Note: the PDK is modified. The flow below ran on ASAP7 with modified .lib files, in which the cells' delays, pin capacitances and power were randomly rescaled. The results are therefore not those of the original ASAP7. The other PDK files (.lef, .gds, wire RC) are unchanged.

==> src/rtl/fifo_pkg.sv <==
// fifo_pkg: shared mode constants and pointer helpers for the flagged FIFO
package fifo_pkg;
  localparam int FIFO_MODE_STD = 0;
  localparam int FIFO_MODE_FWFT = 1;
  function automatic int clog2(input int n);
    int r;
    r = 0;
    for (int v = n - 1; v > 0; v = v >> 1) r++;
    return r;
  endfunction
  function automatic int ptr_inc(input int ptr, input int d);
    return (ptr == d - 1) ? 0 : ptr + 1;
  endfunction
endpackage

==> src/rtl/fifo_mem.sv <==
// fifo_mem: simple dual-port W x D storage, registered or combinational read
module fifo_mem import fifo_pkg::*; #(
  parameter int W = 8,
  parameter int D = 256,
  parameter int AW = clog2(D),
  parameter int FWFT = FIFO_MODE_STD
) (
  input  logic          clk_i,
  input  logic          clr_i,
  input  logic          we_i,
  input  logic [AW-1:0] waddr_i,
  input  logic [W-1:0]  wdata_i,
  input  logic          re_i,
  input  logic [AW-1:0] raddr_i,
  output logic [W-1:0]  rdata_o
);
  logic [W-1:0] mem_q [D];
  // write port, no reset so the array can map onto RAM
  always_ff @(posedge clk_i) if (we_i) mem_q[waddr_i] <= wdata_i;
  if (FWFT == FIFO_MODE_FWFT) begin : g_fwft
    assign rdata_o = mem_q[raddr_i];
  end else begin : g_std
    logic [W-1:0] rdata_q;
    // output register loads on an accepted read, zeroed by reset/flush
    always_ff @(posedge clk_i)
      if (clr_i) rdata_q <= '0;
      else if (re_i) rdata_q <= mem_q[raddr_i];
    assign rdata_o = rdata_q;
  end
endmodule

==> src/rtl/sync_fifo_flags.sv <==
// sync_fifo_flags: single-clock FIFO with level, threshold and sticky error flags
module sync_fifo_flags import fifo_pkg::*; #(
  parameter int W = 8,
  parameter int D = 256,
  parameter int AF_THRESH = D - 4,
  parameter int AE_THRESH = 4,
  parameter int FWFT = FIFO_MODE_STD
) (
  input  logic                  system_clk,
  input  logic                  system_reset,
  input  logic                  enable,
  input  logic                  clear,
  input  logic                  write_req,
  input  logic [W-1:0]          fifo_dataIn,
  input  logic                  read_req,
  output logic [W-1:0]          fifo_dataOut,
  output logic                  empty,
  output logic                  full,
  output logic                  almost_full,
  output logic                  almost_empty,
  output logic [clog2(D+1)-1:0] level,
  output logic                  overflow,
  output logic                  underflow
);
  localparam int AW = clog2(D);
  localparam int LW = clog2(D + 1);
  logic [AW-1:0] wr_ptr_q, wr_ptr_d, rd_ptr_q, rd_ptr_d;
  logic [LW-1:0] level_q, level_d;
  logic overflow_q, overflow_d, underflow_q, underflow_d;
  logic rd_ok, wr_ok, flush;
  logic [W-1:0] rdata;
  assign flush = system_reset | clear;
  assign empty = level_q == '0;
  assign full = level_q == LW'(D);
  assign almost_full = level_q >= LW'(AF_THRESH);
  assign almost_empty = level_q <= LW'(AE_THRESH);
  assign level = level_q;
  assign overflow = overflow_q;
  assign underflow = underflow_q;
  // accept qualification; a write at full rides on a same-cycle read
  always_comb begin
    rd_ok = enable & read_req & ~empty;
    wr_ok = enable & write_req & (~full | rd_ok);
    wr_ptr_d = wr_ok ? AW'(ptr_inc(int'(wr_ptr_q), D)) : wr_ptr_q;
    rd_ptr_d = rd_ok ? AW'(ptr_inc(int'(rd_ptr_q), D)) : rd_ptr_q;
    level_d = level_q + LW'(wr_ok) - LW'(rd_ok);
    overflow_d = overflow_q | (enable & write_req & ~wr_ok);
    underflow_d = underflow_q | (enable & read_req & ~rd_ok);
  end
  // state register; reset and flush discard everything
  always_ff @(posedge system_clk)
    if (flush) begin
      wr_ptr_q <= '0;
      rd_ptr_q <= '0;
      level_q <= '0;
      overflow_q <= 1'b0;
      underflow_q <= 1'b0;
    end else begin
      wr_ptr_q <= wr_ptr_d;
      rd_ptr_q <= rd_ptr_d;
      level_q <= level_d;
      overflow_q <= overflow_d;
      underflow_q <= underflow_d;
    end
  fifo_mem #(.W(W), .D(D), .AW(AW), .FWFT(FWFT)) u_mem (
    .clk_i(system_clk),
    .clr_i(flush),
    .we_i(wr_ok & ~flush),
    .waddr_i(wr_ptr_q),
    .wdata_i(fifo_dataIn),
    .re_i(rd_ok & ~flush),
    .raddr_i(rd_ptr_q),
    .rdata_o(rdata)
  );
  assign fifo_dataOut = (FWFT == FIFO_MODE_FWFT && empty) ? '0 : rdata;
endmodule

==> config.mk <==
export PLATFORM = asap7
export DESIGN_NAME = sync_fifo_flags
export DESIGN_NICKNAME = d
export VERILOG_FILES = /design/src/rtl/fifo_pkg.sv /design/src/rtl/fifo_mem.sv /design/src/rtl/sync_fifo_flags.sv
export SDC_FILE = /design/constraint.sdc
export NUM_CORES = 2
export LEC_CHECK = 0
export BC_NLDM_LIB_FILES = /design/modified/asap7sc7p5t_AO_RVT_FF_nldm_211120.lib /design/modified/asap7sc7p5t_INVBUF_RVT_FF_nldm_220122.lib /design/modified/asap7sc7p5t_OA_RVT_FF_nldm_211120.lib /design/modified/asap7sc7p5t_SIMPLE_RVT_FF_nldm_211120.lib /design/modified/asap7sc7p5t_SEQ_RVT_FF_nldm_220123.lib
export BUFFER_PORTS_ARGS = -buffer_cell BUFx2_ASAP7_75t_R
export CAP_MARGIN = 20
export CORE_ASPECT_RATIO = 1.5
export CORE_MARGIN = 3
export CORE_UTILIZATION = 45
export CORNER = BC
export CTS_CLUSTER_DIAMETER = 20
export DETAILED_ROUTE_END_ITERATION = 10
export HOLD_SLACK_MARGIN = 10.0
export PLACE_DENSITY_LB_ADDON = 0.12
export REMOVE_ABC_BUFFERS = 1
export SYNTH_ARGS = -nofsm -noshare
export SYNTH_HDL_FRONTEND = slang
export SYNTH_HIERARCHICAL = 1
export SYNTH_MINIMUM_KEEP_SIZE = 0
export SYNTH_SLANG_ARGS = --single-unit
==> constraint.sdc <==
# times in ps, capacitances in fF
create_clock -name system_clk -period 400 [get_ports system_clk]
set_clock_uncertainty 20 [all_clocks]
set_input_delay 80 -clock system_clk [delete_from_list [all_inputs] [get_ports system_clk]]
set_output_delay 80 -clock system_clk [all_outputs]
set_load 2 [all_outputs]
==> asap7_excerpts/config.mk <==
# Excerpt of asap7/config.mk
# The design's config.mk overrides what is set with ?=.
export DONT_USE_CELLS          = *x1p*_ASAP7* *xp*_ASAP7*
export DONT_USE_CELLS          += SDF* ICG*
export IO_PLACER_H             ?= M4
export IO_PLACER_V             ?= M5
export PLACE_DENSITY ?= 0.60
export MIN_ROUTING_LAYER       ?= M2
export MIN_CLK_ROUTING_LAYER   ?= M4
export MAX_ROUTING_LAYER       ?= M7
==> asap7_excerpts/tech.lef <==
# Excerpt of asap7/lef/asap7_tech_1x_201209.lef
LAYER M2
  TYPE ROUTING ;
  DIRECTION HORIZONTAL ;
  WIDTH 0.018 ;
  PITCH 0.045 0.036 ;
END M2
LAYER M3
  TYPE ROUTING ;
  DIRECTION VERTICAL ;
  PITCH 0.036 ;
  WIDTH 0.018 ;
END M3
LAYER M4
  TYPE ROUTING ;
  DIRECTION HORIZONTAL ;
  PITCH 0.048 ;
  WIDTH 0.024 ;
END M4
LAYER M5
  TYPE ROUTING ;
  DIRECTION VERTICAL ;
  PITCH 0.048 ;
  WIDTH 0.024 ;
END M5
LAYER M6
  TYPE ROUTING ;
  DIRECTION HORIZONTAL ;
  PITCH 0.064 ;
  WIDTH 0.032 ;
END M6
LAYER M7
  TYPE ROUTING ;
  DIRECTION VERTICAL ;
  PITCH 0.064 ;
  WIDTH 0.032 ;
  TYPE ROUTING ;
  DIRECTION VERTICAL ;
END M7
# Excerpt of asap7/lef/asap7sc7p5t_28_R_1x_220121a.lef
SITE asap7sc7p5t
  CLASS CORE ;
  SIZE 0.054 BY 0.270 ;
END asap7sc7p5t
==> asap7_excerpts/setRC.tcl <==
# Excerpt of asap7/setRC.tcl
# Resistance in kohm and capacitance in fF, per um of wire. Final timing uses extracted values instead.
set_layer_rc -layer M2 -resistance 4.62311E-02 -capacitance 1.84542E-01
set_layer_rc -layer M3 -resistance 3.63251E-02 -capacitance 1.53955E-01
set_layer_rc -layer M4 -resistance 2.03083E-02 -capacitance 1.89434E-01
set_layer_rc -layer M5 -resistance 1.93005E-02 -capacitance 1.71593E-01
set_layer_rc -layer M6 -resistance 1.18619E-02 -capacitance 1.76146E-01
set_layer_rc -layer M7 -resistance 1.25311E-02 -capacitance 1.47030E-01
set_wire_rc -signal -resistance 3.23151E-02 -capacitance 1.73323E-01
set_wire_rc -clock -resistance 5.13971E-02 -capacitance 1.44549E-01
==> asap7_excerpts/modified/cells.lib <==
/* modified .lib (not the original values) */
/* Excerpt of the modified library that the flow read. It holds, for a selection of cell families,
   the type with the most total area after synthesis. Some cells of the worst setup path after
   layout are included. Some of that path's arcs have their delay table, with only the index points
   near the path's slews and loads. Of an arc's conditions, only those that set its delay on the
   path are kept. The other tables are samples, cut to their first index points. Units and nominal
   conditions, the same in each file, are given once. Other cells, attributes and tables are
   omitted. */
/* /design/modified/asap7sc7p5t_AO_RVT_FF_nldm_211120.lib (modified) */
library (asap7sc7p5t_AO_RVT_FF_nldm_211120) {
  delay_model : table_lookup;
  capacitive_load_unit (1,ff);
  leakage_power_unit : "1pW";
  time_unit : "1ps";
  voltage_unit : "1V";
  nom_voltage : 0.77;
  lu_table_template (delay_template_7x7_x1) {
    variable_1 : input_net_transition;
    variable_2 : total_output_net_capacitance;
  }
  power_lut_template (power_template_7x7_x1) {
    variable_1 : input_transition_time;
    variable_2 : total_output_net_capacitance;
  }
  cell (AO21x1_ASAP7_75t_R) {
    area : 0.08748;
    leakage_power () {
      value : 45.9285;
    }
    pin (Y) {
      direction : output;
      function : "(A1 * A2) + (B)";
      internal_power () {
        related_pin : "B";
        when : "(!A1 * !A2)";
        rise_power (power_template_7x7_x1) {
          index_1 ("5, 10, 20");
          index_2 ("0.72, 1.44, 2.88");
          values ( \
            "0.110861, 0.116076, 0.120599", \
            "0.105538, 0.10983, 0.114511", \
            "0.102421, 0.106311, 0.111255" \
          );
        }
      }
    }
    pin (A1) {
      direction : input;
      capacitance : 0.471206;
    }
    pin (A2) {
      direction : input;
      capacitance : 0.481971;
    }
    pin (B) {
      direction : input;
      capacitance : 0.482192;
    }
  }
  cell (AO221x1_ASAP7_75t_R) {
    area : 0.1458;
    pin (Y) {
      direction : output;
      function : "(A1 * A2) + (B1 * B2) + (C)";
      timing () {
        related_pin : "A1";
        timing_sense : positive_unate;
        timing_type : combinational;
        when : "(A2 * B1 * !B2 * !C)";
        cell_fall (delay_template_7x7_x1) {
          index_1 ("5, 10");
          index_2 ("1.44, 2.88");
          values ( \
            "22.7942, 27", \
            "23.728, 27.941" \
          );
        }
      }
    }
    pin (A1) {
      direction : input;
      capacitance : 0.398542;
    }
    pin (A2) {
      direction : input;
      capacitance : 0.372561;
    }
    pin (B1) {
      direction : input;
      capacitance : 0.433531;
    }
    pin (B2) {
      direction : input;
      capacitance : 0.408565;
    }
    pin (C) {
      direction : input;
      capacitance : 0.406153;
    }
  }
}
/* /design/modified/asap7sc7p5t_INVBUF_RVT_FF_nldm_220122.lib (modified) */
library (asap7sc7p5t_INVBUF_RVT_FF_nldm_211120) {
  lu_table_template (delay_template_7x7_x1) {
    variable_1 : input_net_transition;
    variable_2 : total_output_net_capacitance;
  }
  cell (BUFx2_ASAP7_75t_R) {
    area : 0.0729;
    leakage_power () {
      value : 78.2807;
    }
    pin (Y) {
      direction : output;
      function : "A";
    }
    pin (A) {
      direction : input;
      capacitance : 0.473174;
    }
  }
  cell (BUFx3_ASAP7_75t_R) {
    area : 0.08748;
    pin (Y) {
      direction : output;
      function : "A";
      timing () {
        related_pin : "A";
        timing_sense : positive_unate;
        timing_type : combinational;
        cell_fall (delay_template_7x7_x1) {
          index_1 ("10, 20");
          index_2 ("2.88, 5.76");
          values ( \
            "12.7827, 15.0316", \
            "15.3395, 17.5927" \
          );
        }
      }
    }
    pin (A) {
      direction : input;
      capacitance : 0.568681;
    }
  }
  cell (INVx1_ASAP7_75t_R) {
    area : 0.04374;
    leakage_power () {
      value : 25.1145;
    }
    pin (Y) {
      direction : output;
      function : "!A";
    }
    pin (A) {
      direction : input;
      capacitance : 0.533298;
    }
  }
  cell (INVx3_ASAP7_75t_R) {
    area : 0.0729;
    pin (Y) {
      direction : output;
      function : "!A";
      timing () {
        related_pin : "A";
        timing_sense : negative_unate;
        timing_type : combinational;
        cell_fall (delay_template_7x7_x1) {
          index_1 ("20, 40");
          index_2 ("1.44, 2.88, 5.76");
          values ( \
            "5.63458, 7.66044, 10.7595", \
            "6.99118, 9.65024, 13.8224" \
          );
        }
      }
    }
    pin (A) {
      direction : input;
      capacitance : 1.52837;
    }
  }
}
/* /design/modified/asap7sc7p5t_OA_RVT_FF_nldm_211120.lib (modified) */
library (asap7sc7p5t_OA_RVT_FF_nldm_211120) {
  lu_table_template (delay_template_7x7_x1) {
    variable_1 : input_net_transition;
    variable_2 : total_output_net_capacitance;
  }
  cell (OA211x2_ASAP7_75t_R) {
    area : 0.11664;
    leakage_power () {
      value : 82.4025;
    }
    pin (Y) {
      direction : output;
      function : "(A1 * B * C) + (A2 * B * C)";
      timing () {
        related_pin : "A2";
        timing_sense : positive_unate;
        timing_type : combinational;
        cell_fall (delay_template_7x7_x1) {
          index_1 ("10, 20");
          index_2 ("2.88, 5.76");
          values ( \
            "37.4079, 43.8713", \
            "41.7524, 48.145" \
          );
        }
      }
    }
    pin (A1) {
      direction : input;
      capacitance : 0.438344;
    }
    pin (A2) {
      direction : input;
      capacitance : 0.462039;
    }
    pin (B) {
      direction : input;
      capacitance : 0.353984;
    }
    pin (C) {
      direction : input;
      capacitance : 0.362281;
    }
  }
}
/* /design/modified/asap7sc7p5t_SIMPLE_RVT_FF_nldm_211120.lib (modified) */
library (asap7sc7p5t_SIMPLE_RVT_FF_nldm_250407) {
  lu_table_template (delay_template_7x7) {
    variable_1 : input_net_transition;
    variable_2 : total_output_net_capacitance;
  }
  power_lut_template (power_template_7x7) {
    variable_1 : input_transition_time;
    variable_2 : total_output_net_capacitance;
  }
  cell (AND2x2_ASAP7_75t_R) {
    area : 0.08748;
    cell_leakage_power : 51.1781;
    leakage_power () {
      value : 51.1781;
    }
    pin (Y) {
      direction : output;
      function : "(A * B)";
    }
    pin (A) {
      direction : input;
      capacitance : 0.458077;
    }
    pin (B) {
      direction : input;
      capacitance : 0.467379;
    }
  }
  cell (AND2x6_ASAP7_75t_R) {
    area : 0.17496;
    pin (Y) {
      direction : output;
      function : "(A * B)";
      timing () {
        related_pin : "A";
        timing_sense : positive_unate;
        timing_type : combinational;
        cell_fall (delay_template_7x7) {
          index_1 ("40, 80");
          index_2 ("5.76, 11.52");
          values ( \
            "33.6467, 37.2128", \
            "43.4454, 47.2507" \
          );
        }
      }
    }
    pin (A) {
      direction : input;
      capacitance : 0.913704;
    }
    pin (B) {
      direction : input;
      capacitance : 0.880381;
    }
  }
  cell (FAx1_ASAP7_75t_R) {
    area : 0.20412;
    cell_leakage_power : 87.258;
    leakage_power () {
      value : 87.258;
    }
    pin (CON) {
      direction : output;
      function : "(!A * !B) + (!A * !CI) + (!B * !CI)";
      timing () {
        related_pin : "A";
        timing_sense : negative_unate;
        timing_type : combinational;
        cell_rise (delay_template_7x7) {
          index_1 ("5, 10, 20");
          index_2 ("0.72, 1.44, 2.88");
          values ( \
            "19.9455, 25.3129, 35.9298", \
            "21.8686, 27.2541, 37.9025", \
            "25.3865, 30.7717, 41.447" \
          );
        }
      }
    }
    pin (SN) {
      direction : output;
      function : "(A * B * !CI) + (A * !B * CI) + (!A * B * CI) + (!A * !B * !CI)";
    }
    pin (A) {
      direction : input;
      capacitance : 1.79809;
    }
    pin (B) {
      direction : input;
      capacitance : 1.97294;
    }
    pin (CI) {
      direction : input;
      capacitance : 1.45314;
    }
  }
  cell (NAND2x1_ASAP7_75t_R) {
    area : 0.08748;
    cell_leakage_power : 48.195;
    leakage_power () {
      value : 48.195;
    }
    pin (Y) {
      direction : output;
      function : "(!A) + (!B)";
      timing () {
        related_pin : "A";
        timing_sense : negative_unate;
        timing_type : combinational;
        cell_rise (delay_template_7x7) {
          index_1 ("5, 10");
          index_2 ("0.72, 1.44");
          values ( \
            "7.21209, 9.0742", \
            "8.7364, 10.6096" \
          );
        }
      }
    }
    pin (A) {
      direction : input;
      capacitance : 0.938713;
    }
    pin (B) {
      direction : input;
      capacitance : 0.940078;
    }
  }
  cell (NOR2x1_ASAP7_75t_R) {
    area : 0.08748;
    cell_leakage_power : 40.3682;
    leakage_power () {
      value : 40.3682;
    }
    pin (Y) {
      direction : output;
      function : "(!A * !B)";
      timing () {
        related_pin : "A";
        timing_sense : negative_unate;
        timing_type : combinational;
        cell_rise (delay_template_7x7) {
          index_1 ("5, 10, 20");
          index_2 ("0.72, 1.44");
          values ( \
            "7.07036, 9.03887", \
            "8.34035, 10.3717", \
            "9.97651, 12.3984" \
          );
        }
      }
      internal_power () {
        related_pin : "B";
        rise_power (power_template_7x7) {
          index_1 ("5, 10");
          index_2 ("0.72, 1.44");
          values ( \
            "0.361322, 0.369672", \
            "0.352038, 0.358963" \
          );
        }
      }
    }
    pin (A) {
      direction : input;
      capacitance : 0.773502;
    }
    pin (B) {
      direction : input;
      capacitance : 0.783975;
    }
  }
  cell (OR2x2_ASAP7_75t_R) {
    area : 0.08748;
    cell_leakage_power : 111.071;
    leakage_power () {
      value : 111.071;
    }
    pin (Y) {
      direction : output;
      function : "(A) + (B)";
    }
    pin (A) {
      direction : input;
      capacitance : 0.424848;
    }
    pin (B) {
      direction : input;
      capacitance : 0.423311;
    }
  }
  cell (OR3x1_ASAP7_75t_R) {
    area : 0.08748;
    pin (Y) {
      direction : output;
      function : "(A) + (B) + (C)";
      timing () {
        related_pin : "A";
        timing_sense : positive_unate;
        timing_type : combinational;
        cell_fall (delay_template_7x7) {
          index_1 ("10, 20, 40");
          index_2 ("0.72, 1.44");
          values ( \
            "19.8075, 22.439", \
            "22.7414, 25.3707", \
            "27.3292, 30.0477" \
          );
        }
      }
    }
    pin (A) {
      direction : input;
      capacitance : 0.483734;
    }
    pin (B) {
      direction : input;
      capacitance : 0.453758;
    }
    pin (C) {
      direction : input;
      capacitance : 0.478238;
    }
  }
  cell (XNOR2x2_ASAP7_75t_R) {
    area : 0.16038;
    cell_leakage_power : 98.7936;
    leakage_power () {
      value : 98.7936;
    }
    pin (Y) {
      direction : output;
      function : "(A * B) + (!A * !B)";
      timing () {
        related_pin : "A";
        timing_sense : non_unate;
        timing_type : combinational;
        cell_rise (delay_template_7x7) {
          index_1 ("5, 10, 20");
          index_2 ("1.44, 2.88, 5.76");
          values ( \
            "22.1868, 24.6129, 28.9686", \
            "23.423, 25.8549, 30.2063", \
            "25.5868, 28.0156, 32.3782" \
          );
        }
      }
    }
    pin (A) {
      direction : input;
      capacitance : 0.757568;
    }
    pin (B) {
      direction : input;
      capacitance : 0.710038;
    }
  }
}
/* /design/modified/asap7sc7p5t_SEQ_RVT_FF_nldm_220123.lib (modified) */
library (asap7sc7p5t_SEQ_RVT_FF_nldm_220123) {
  lu_table_template (delay_template_7x7) {
    variable_1 : input_net_transition;
    variable_2 : total_output_net_capacitance;
  }
  power_lut_template (passive_power_template_7x1) {
    variable_1 : input_transition_time;
  }
  cell (DFFHQNx1_ASAP7_75t_R) {
    area : 0.2916;
    leakage_power () {
      value : 91.9258;
    }
    pin (QN) {
      direction : output;
      function : "IQN";
      timing () {
        related_pin : "CLK";
        timing_sense : non_unate;
        timing_type : rising_edge;
        cell_rise (delay_template_7x7) {
          index_1 ("5, 10, 20, 40");
          index_2 ("0.72, 1.44, 2.88");
          values ( \
            "41.8561, 45.9869, 52.7408", \
            "43.8065, 47.8879, 54.6495", \
            "46.9857, 51.119, 57.8717", \
            "51.5809, 55.7218, 62.4721" \
          );
        }
      }
    }
    pin (CLK) {
      direction : input;
      capacitance : 0.52201;
      internal_power () {
        when : "(!D * !QN)";
        fall_power (passive_power_template_7x1) {
          index_1 ("5, 10, 20");
          values ( \
            "0.642345, 0.63716, 0.632546" \
          );
        }
      }
    }
    pin (D) {
      direction : input;
      capacitance : 0.62135;
    }
    ff (IQN,IQNN) {
      clocked_on : "CLK";
      next_state : "!D";
    }
  }
}
The following results are with the modified .lib, not the original.
; ---- The excerpt's cells in the synthesized netlist
[synth_cell_usage]
columns = cell_type, n, area_um2
row1 = DFFHQNx1, 2083, 607.403
row2 = AO21x1, 2265, 198.142
row3 = NOR2x1, 2006, 175.485
row4 = OA211x2, 632, 73.716
row5 = BUFx2, 934, 68.089
row6 = NAND2x1, 747, 65.348
row7 = OR2x2, 333, 29.131
row8 = AND2x2, 331, 28.956
row9 = INVx1, 487, 21.301
row10 = AO221x1, 60, 8.748
row11 = BUFx3, 79, 6.911
row12 = OR3x1, 34, 2.974
row13 = XNOR2x2, 13, 2.085
row14 = FAx1, 1, 0.204
row15 = INVx3, 1, 0.073
row16 = other types (29), 958, 122.516
row17 = total, 10964, 1411.082

; ---- Slew, load and delay along the final worst setup path
; With extracted wires. A load is pins plus wire; the timer also models wire resistance, so a delay can differ from the table's value at that load.
[layout_path_start]
path_type = reg2reg
launch_clk_at_ps = 74.2
[layout_arcs]
columns = cell_type, arc, edge_in_out, wire_delay_in_ps, input_transition_ps, output_load_fF, cell_delay_ps, out_arrival_ps
row1 = DFFHQNx1, CLK->QN, rise->rise, 0.0, 10.7, 2.56, 53.3, 127.5
row2 = INVx3, A->Y, rise->fall, 0.1, 30.0, 4.57, 10.7, 138.3
row3 = BUFx6f, A->Y, fall->fall, 0.3, 14.1, 2.94, 12.1, 150.6
row4 = BUFx12f, A->Y, fall->fall, 0.2, 5.1, 35.02, 10.6, 161.5
row5 = AND2x6, A->Y, fall->fall, 15.0, 51.7, 3.91, 35.2, 211.7
row6 = BUFx6f, A->Y, fall->fall, 0.7, 11.1, 5.66, 11.7, 224.0
row7 = BUFx12f, A->Y, fall->fall, 2.8, 11.4, 9.86, 11.4, 238.2
row8 = BUFx3, A->Y, fall->fall, 4.4, 16.2, 4.35, 14.9, 257.5
row9 = BUFx3, A->Y, fall->fall, 1.6, 11.0, 3.14, 13.1, 272.2
row10 = AO221x1, A1->Y, fall->fall, 0.3, 7.4, 2.61, 26.3, 298.8
row11 = OA221x2, B2->Y, fall->fall, 0.9, 19.8, 0.76, 36.5, 336.2
row12 = AO21x1, B->Y, fall->fall, 0.1, 11.6, 2.24, 20.3, 356.5
row13 = OA211x2, A2->Y, fall->fall, 0.7, 15.8, 3.34, 40.6, 397.7
row14 = OA21x2, A2->Y, fall->fall, 1.2, 26.8, 1.02, 31.5, 430.4
row15 = OR3x1, A->Y, fall->fall, 0.2, 10.5, 0.67, 19.8, 450.3
[layout_capture]
arrival_time_ps = 450.3
t_required_ps = 448.9
setup_slack_ps = -1.4

The following results are with the modified .lib, not the original.
==> results_tabular.tex <==
\begin{tabular}{lr}
\hline
Metric & Value \\
\hline
\multicolumn{2}{l}{\textbf{Yosys}} \\
\quad Leading cell types by total area after synthesis & DFFHQNx1\_ASAP7\_75t\_R (43\%), AO21x1\_ASAP7\_75t\_R (14\%), NOR2x1\_ASAP7\_75t\_R (12\%) \\
\quad Synthesized area divided by synthesized cell count & between 0.1 and 0.15 sq um \\
\quad Number of synthesis warnings & 33 \\
\quad Sequential share of the synthesized area & 43.05\% \\
\quad Post-synthesis cell count & about 11000 \\
\quad Synthesized flop and latch total & roughly 2100 \\
\quad Area share of the leading cell type in the synthesized netlist & between 40\% and 50\% \\
\quad Mapped cell area & roughly 1400 sq um \\
\quad Cell taking the most area after synthesis & DFFHQNx1\_ASAP7\_75t\_R \\
\quad Count of cell types in the netlist & 44 \\
\multicolumn{2}{l}{\textbf{STA}} \\
\quad Highest attainable clock frequency & approximately 2500 MHz \\
\quad Post-route worst hold slack & slightly below 30 ps \\
\quad Period minus WS final & between 400 and 500 ps \\
\quad Count of final setup violators & 3 \\
\quad Total count of hold-check failures in the final report & 0 \\
\quad Fraction of the cycle the final worst path needs & 100.4\% \\
\quad Max\_slew headroom & between 30 and 40\% \\
\quad Transition time at the pin with the least slew margin & approximately 200 ps \\
\quad Final worst setup slack & -1.434 ps \\
\quad Slew Viols, Final & 0 \\
\multicolumn{2}{l}{\textbf{Placement}} \\
\quad Post-Place Cells & $\sim$11000 \\
\quad Gp weighted congestion & between 0.5 and 0.6 \\
\quad Buffers on Ports & 36 \\
\quad Detail Placement HPWL & between 20000 and 30000 um \\
\multicolumn{2}{l}{\textbf{Hold path}} \\
\quad WHS Endpoint & u\_mem/mem\_q[58][6] \\
\quad Number of stages on the worst hold path & 4 \\
\quad Worst min-delay path class & in -> reg \\
\quad Min-delay src & fifo\_dataIn[6] \\
\multicolumn{2}{l}{\textbf{Detailed routing}} \\
\quad Detailed router's first-iteration violation count & 2281 \\
\quad M2 Routed Length & between 10000 and 15000 um \\
\quad Via count & between 90000 and 100k \\
\quad First-pass detailed-route iteration total & 5 \\
\quad Final antenna-violating net count & 0 \\
\quad Vias per cell & around 8.5 \\
\quad WL final & slightly below 40000 um \\
\quad M3 wirelength from detailed routing & around 21000 um \\
\quad Per-cell routed wire length & between 3 and 4 um \\
\quad DRC errors left & 0 \\
\quad Wire length on M4 & 3064 um \\
\multicolumn{2}{l}{\textbf{Critical path}} \\
\quad Bufs and invs on worst path & 7 \\
\quad Kind of cell with the highest combined delay on the critical path & compound AO/OA/AOI/OAI gates \\
\quad Setup slack on the worst flop-to-flop path & -1 ps \\
\quad Crit path largest cell delay & $\sim$53 ps \\
\quad Highest fanout seen on the critical path & 34 \\
\quad Type of element launching the critical path & flip-flop \\
\quad Category of the worst setup path capture point & flip-flop \\
\quad Data required time of the critical path & 449 ps \\
\quad Worst r2r path cells & 14 \\
\quad Crit path arrival time & 450 ps \\
\quad Sequence of cells on the critical path & INVx3, BUFx6f, BUFx12f, AND2x6, BUFx6f, BUFx12f, BUFx3, BUFx3, AO221x1, OA221x2, AO21x1, OA211x2, OA21x2, OR3x1 \\
\quad Worst r2r src & rd\_ptr\_q[1] \\
\quad End of the worst register-to-register path & u\_mem/rdata\_o[2] \\
\quad WS Path Type & reg -> reg \\
\quad Highest-delay cell along the critical path & DFFHQNx1\_ASAP7\_75t\_R \\
\multicolumn{2}{l}{\textbf{Run}} \\
\quad Max-capacitance violation count & 0 \\
\multicolumn{2}{l}{\textbf{Floorplan}} \\
\quad Vert. Die Dim & around 75 um \\
\quad Starting Density & between 40\% and 50\% \\
\quad I/O pin count & 37 \\
\quad Die Outline Area & roughly 3900 sq um \\
\quad Horizontal extent of the die & 51.72 um \\
\quad Site row count & between 200 and 300 \\
\quad Area of the placeable core & between 3000 and 4000 sq um \\
\multicolumn{2}{l}{\textbf{Outcome}} \\
\quad Run status & complete, but fails checks \\
\quad Violations in the final reports & setup timing \\
\multicolumn{2}{l}{\textbf{Power and ir drop}} \\
\quad Total leakage power & $\sim$760 nW \\
\quad Max IR drop VDD & $\sim$6.5 mV \\
\quad Power per cell area & between 9000 and 10000 nW/um\^{}2 \\
\quad Overall Power & 0.01414 W \\
\multicolumn{2}{l}{\textbf{Finish}} \\
\quad Fraction of final layout cells sized beyond drive strength 1 & between 20\% and 30\% \\
\quad Count of non-filler cells in the finished layout & 11410 \\
\quad Layout overhead on the synthesized area & 5.124\% \\
\quad Combined flip-flop and latch cell area & roughly 610 sq um \\
\quad Leading cell type in the layout, fill and taps excluded & AO21x1\_ASAP7\_75t\_R \\
\quad Area of the multi-input gates & 703.2 sq um \\
\quad ANT cells & 0 \\
\quad Top library cells by usage in the layout, fill and taps aside & AO21x1\_ASAP7\_75t\_R (2260), DFFHQNx1\_ASAP7\_75t\_R (2083), NOR2x1\_ASAP7\_75t\_R (2005) \\
\quad Nets & roughly 11000 \\
\quad Filler cell count in the final layout & 15250 \\
\multicolumn{2}{l}{\textbf{Clocking}} \\
\quad TritonCTS clock tree & done \\
\quad Clock root cell & BUFx16f\_ASAP7\_75t\_R \\
\quad Number of H-tree branching levels & 3 \\
\quad Worst-Skew Late Latency & about 79 ps \\
\quad Clock transition at the registers of the reported paths & about 14 ps \\
\quad Clock Sinks & 2083 \\
\quad Max clock buf depth & 3 \\
\quad Num CTS Buffers & around 120 \\
\multicolumn{2}{l}{\textbf{Global routing}} \\
\quad Largest net degree at the start of global routing & 84 \\
\quad Global-route wire length before repair & 55140 um \\
\quad Total Routing Usage GR & roughly an eighth \\
\quad Global route overflow & 0 \\
\quad Vias in the first global route & 84120 \\
\hline
\end{tabular}
[routing by layer]
layer | up-vias | part of all wire, % | GRT usage [%]
M1 | 36290 | - | -
M2 | 55360 | 36 | 25.48
M3 | 4906 | 53 | 26.71
M4 | 442 | 7.8 | 1.670
M5 | 8 | 2.5 | 2.075
M6 | 6 | 0.0025 | 0
M7 | - | 0.043 | 0.02987
[where the power goes]
group          internal (W)  leakage, nW  total (W)  switching, W
sequential          0.00696          160    0.00699     0.0000324
combinational      0.000327          540   0.000809      0.000482
clock               0.00341         58.5    0.00634       0.00293
[sequential cells by signal, summed over array words and instances (netlist names)]
register / flops
level: 9
overflow: 1
rd_ptr_q: 8
u_mem/mem_q: 2048
u_mem/rdata_o: 8
underflow: 1
wr_ptr_q: 8
[stage by stage]
step	setup WS [ps]	cell area [sq um]	setup TNS, ps	util [%]
after floorplan	-5754	1332	-52914	-
after global placement	-8.360	1408	-11.50	45.12
after detailed placement	-9.103	1408	-15.91	45.12
after CTS	0.2726	1477	0	47.34
after global routing	-1.769	1483	-3.496	47.53
final	-1.434	1483	-3.658	47.53
[cell families after synthesis]
family                   count (synthesis)  synth area share [%]
adder cells (fa/ha/maj)                  1               0.01447
XOR/XNOR                                14                0.1591
AND/OR/NAND/NOR                       3753                 23.44
flip-flops                            2083                 43.05
AO/OA/AOI/OAI                         3578                 26.19
buffers and inverters                 1535                 7.146
[cells in the mapped netlist (all sizes together)]
master,count
OA21,102
AO222,1
AO33,53
OA211,632
OAI21,155
DFFHQN,2083
OR5,10
AO221,60
AOI211,177
INV,490
AND5,2
OA33,55
NOR3,3
XNOR2,13
AO31,6
OA31,4
NOR2,2006
OA221,25
OR3,34
AO21,2265
NAND2,747
AO22,1
AND4,13
AOI21,14
XOR2,1
OR4,102
OAI22,6
AO32,19
AND3,169
FA,1
NAND3,3
AOI221,2
AND2,331
AO211,1
OR2,333
BUF,1045
[tightest hold or removal path: cells and delay by family]
kind,cells,cell delay (ps)
AOI/OAI and AO/OA,1,14
buffers and inverters,3,43
[cell type report]
class | instances | share of cell area [%]
multi-input cells | 7346 | 47.40
well taps | 633 | 1.244
repair inverters | 1 | 0.007863
repair buffers | 634 | 4.408
clock buffers | 139 | 3.941
clock inverters | 84 | 0.5583
flip-flops and latches | 2083 | 40.95
inverters | 490 | 1.488
[repair_timing]
action / CTS / global route
endpoints found under the setup margin: 2 / 7
cloned: 0 / 4
setup buffers: 5 / 37
gates resized for setup: 4 / 36
hold endpoints to repair: 30 / 0
pin swaps: 3 / 36
hold buffers: 25 / 0
[worst max path at each step]
| stage | startpoint | end | slack [ps] | cells past startpoint |
|---|---|---|---|---|
| finish | rd_ptr_q[1] | u_mem/rdata_o[2] | -1 | 14 |
| global route | rd_ptr_q[1] | u_mem/rdata_o[4] | -2 | 15 |
| CTS | rd_ptr_q[1] | u_mem/rdata_o[2] | 0.3 | 10 |
| detailed placement | rd_ptr_q[0] | u_mem/rdata_o[6] | -9 | 12 |
| global placement | rd_ptr_q[0] | u_mem/rdata_o[6] | -8 | 12 |
| floorplan | rd_ptr_q[0] | u_mem/rdata_o[4] | -5754 | 8 |
Power figures use the tool's default switching activity.
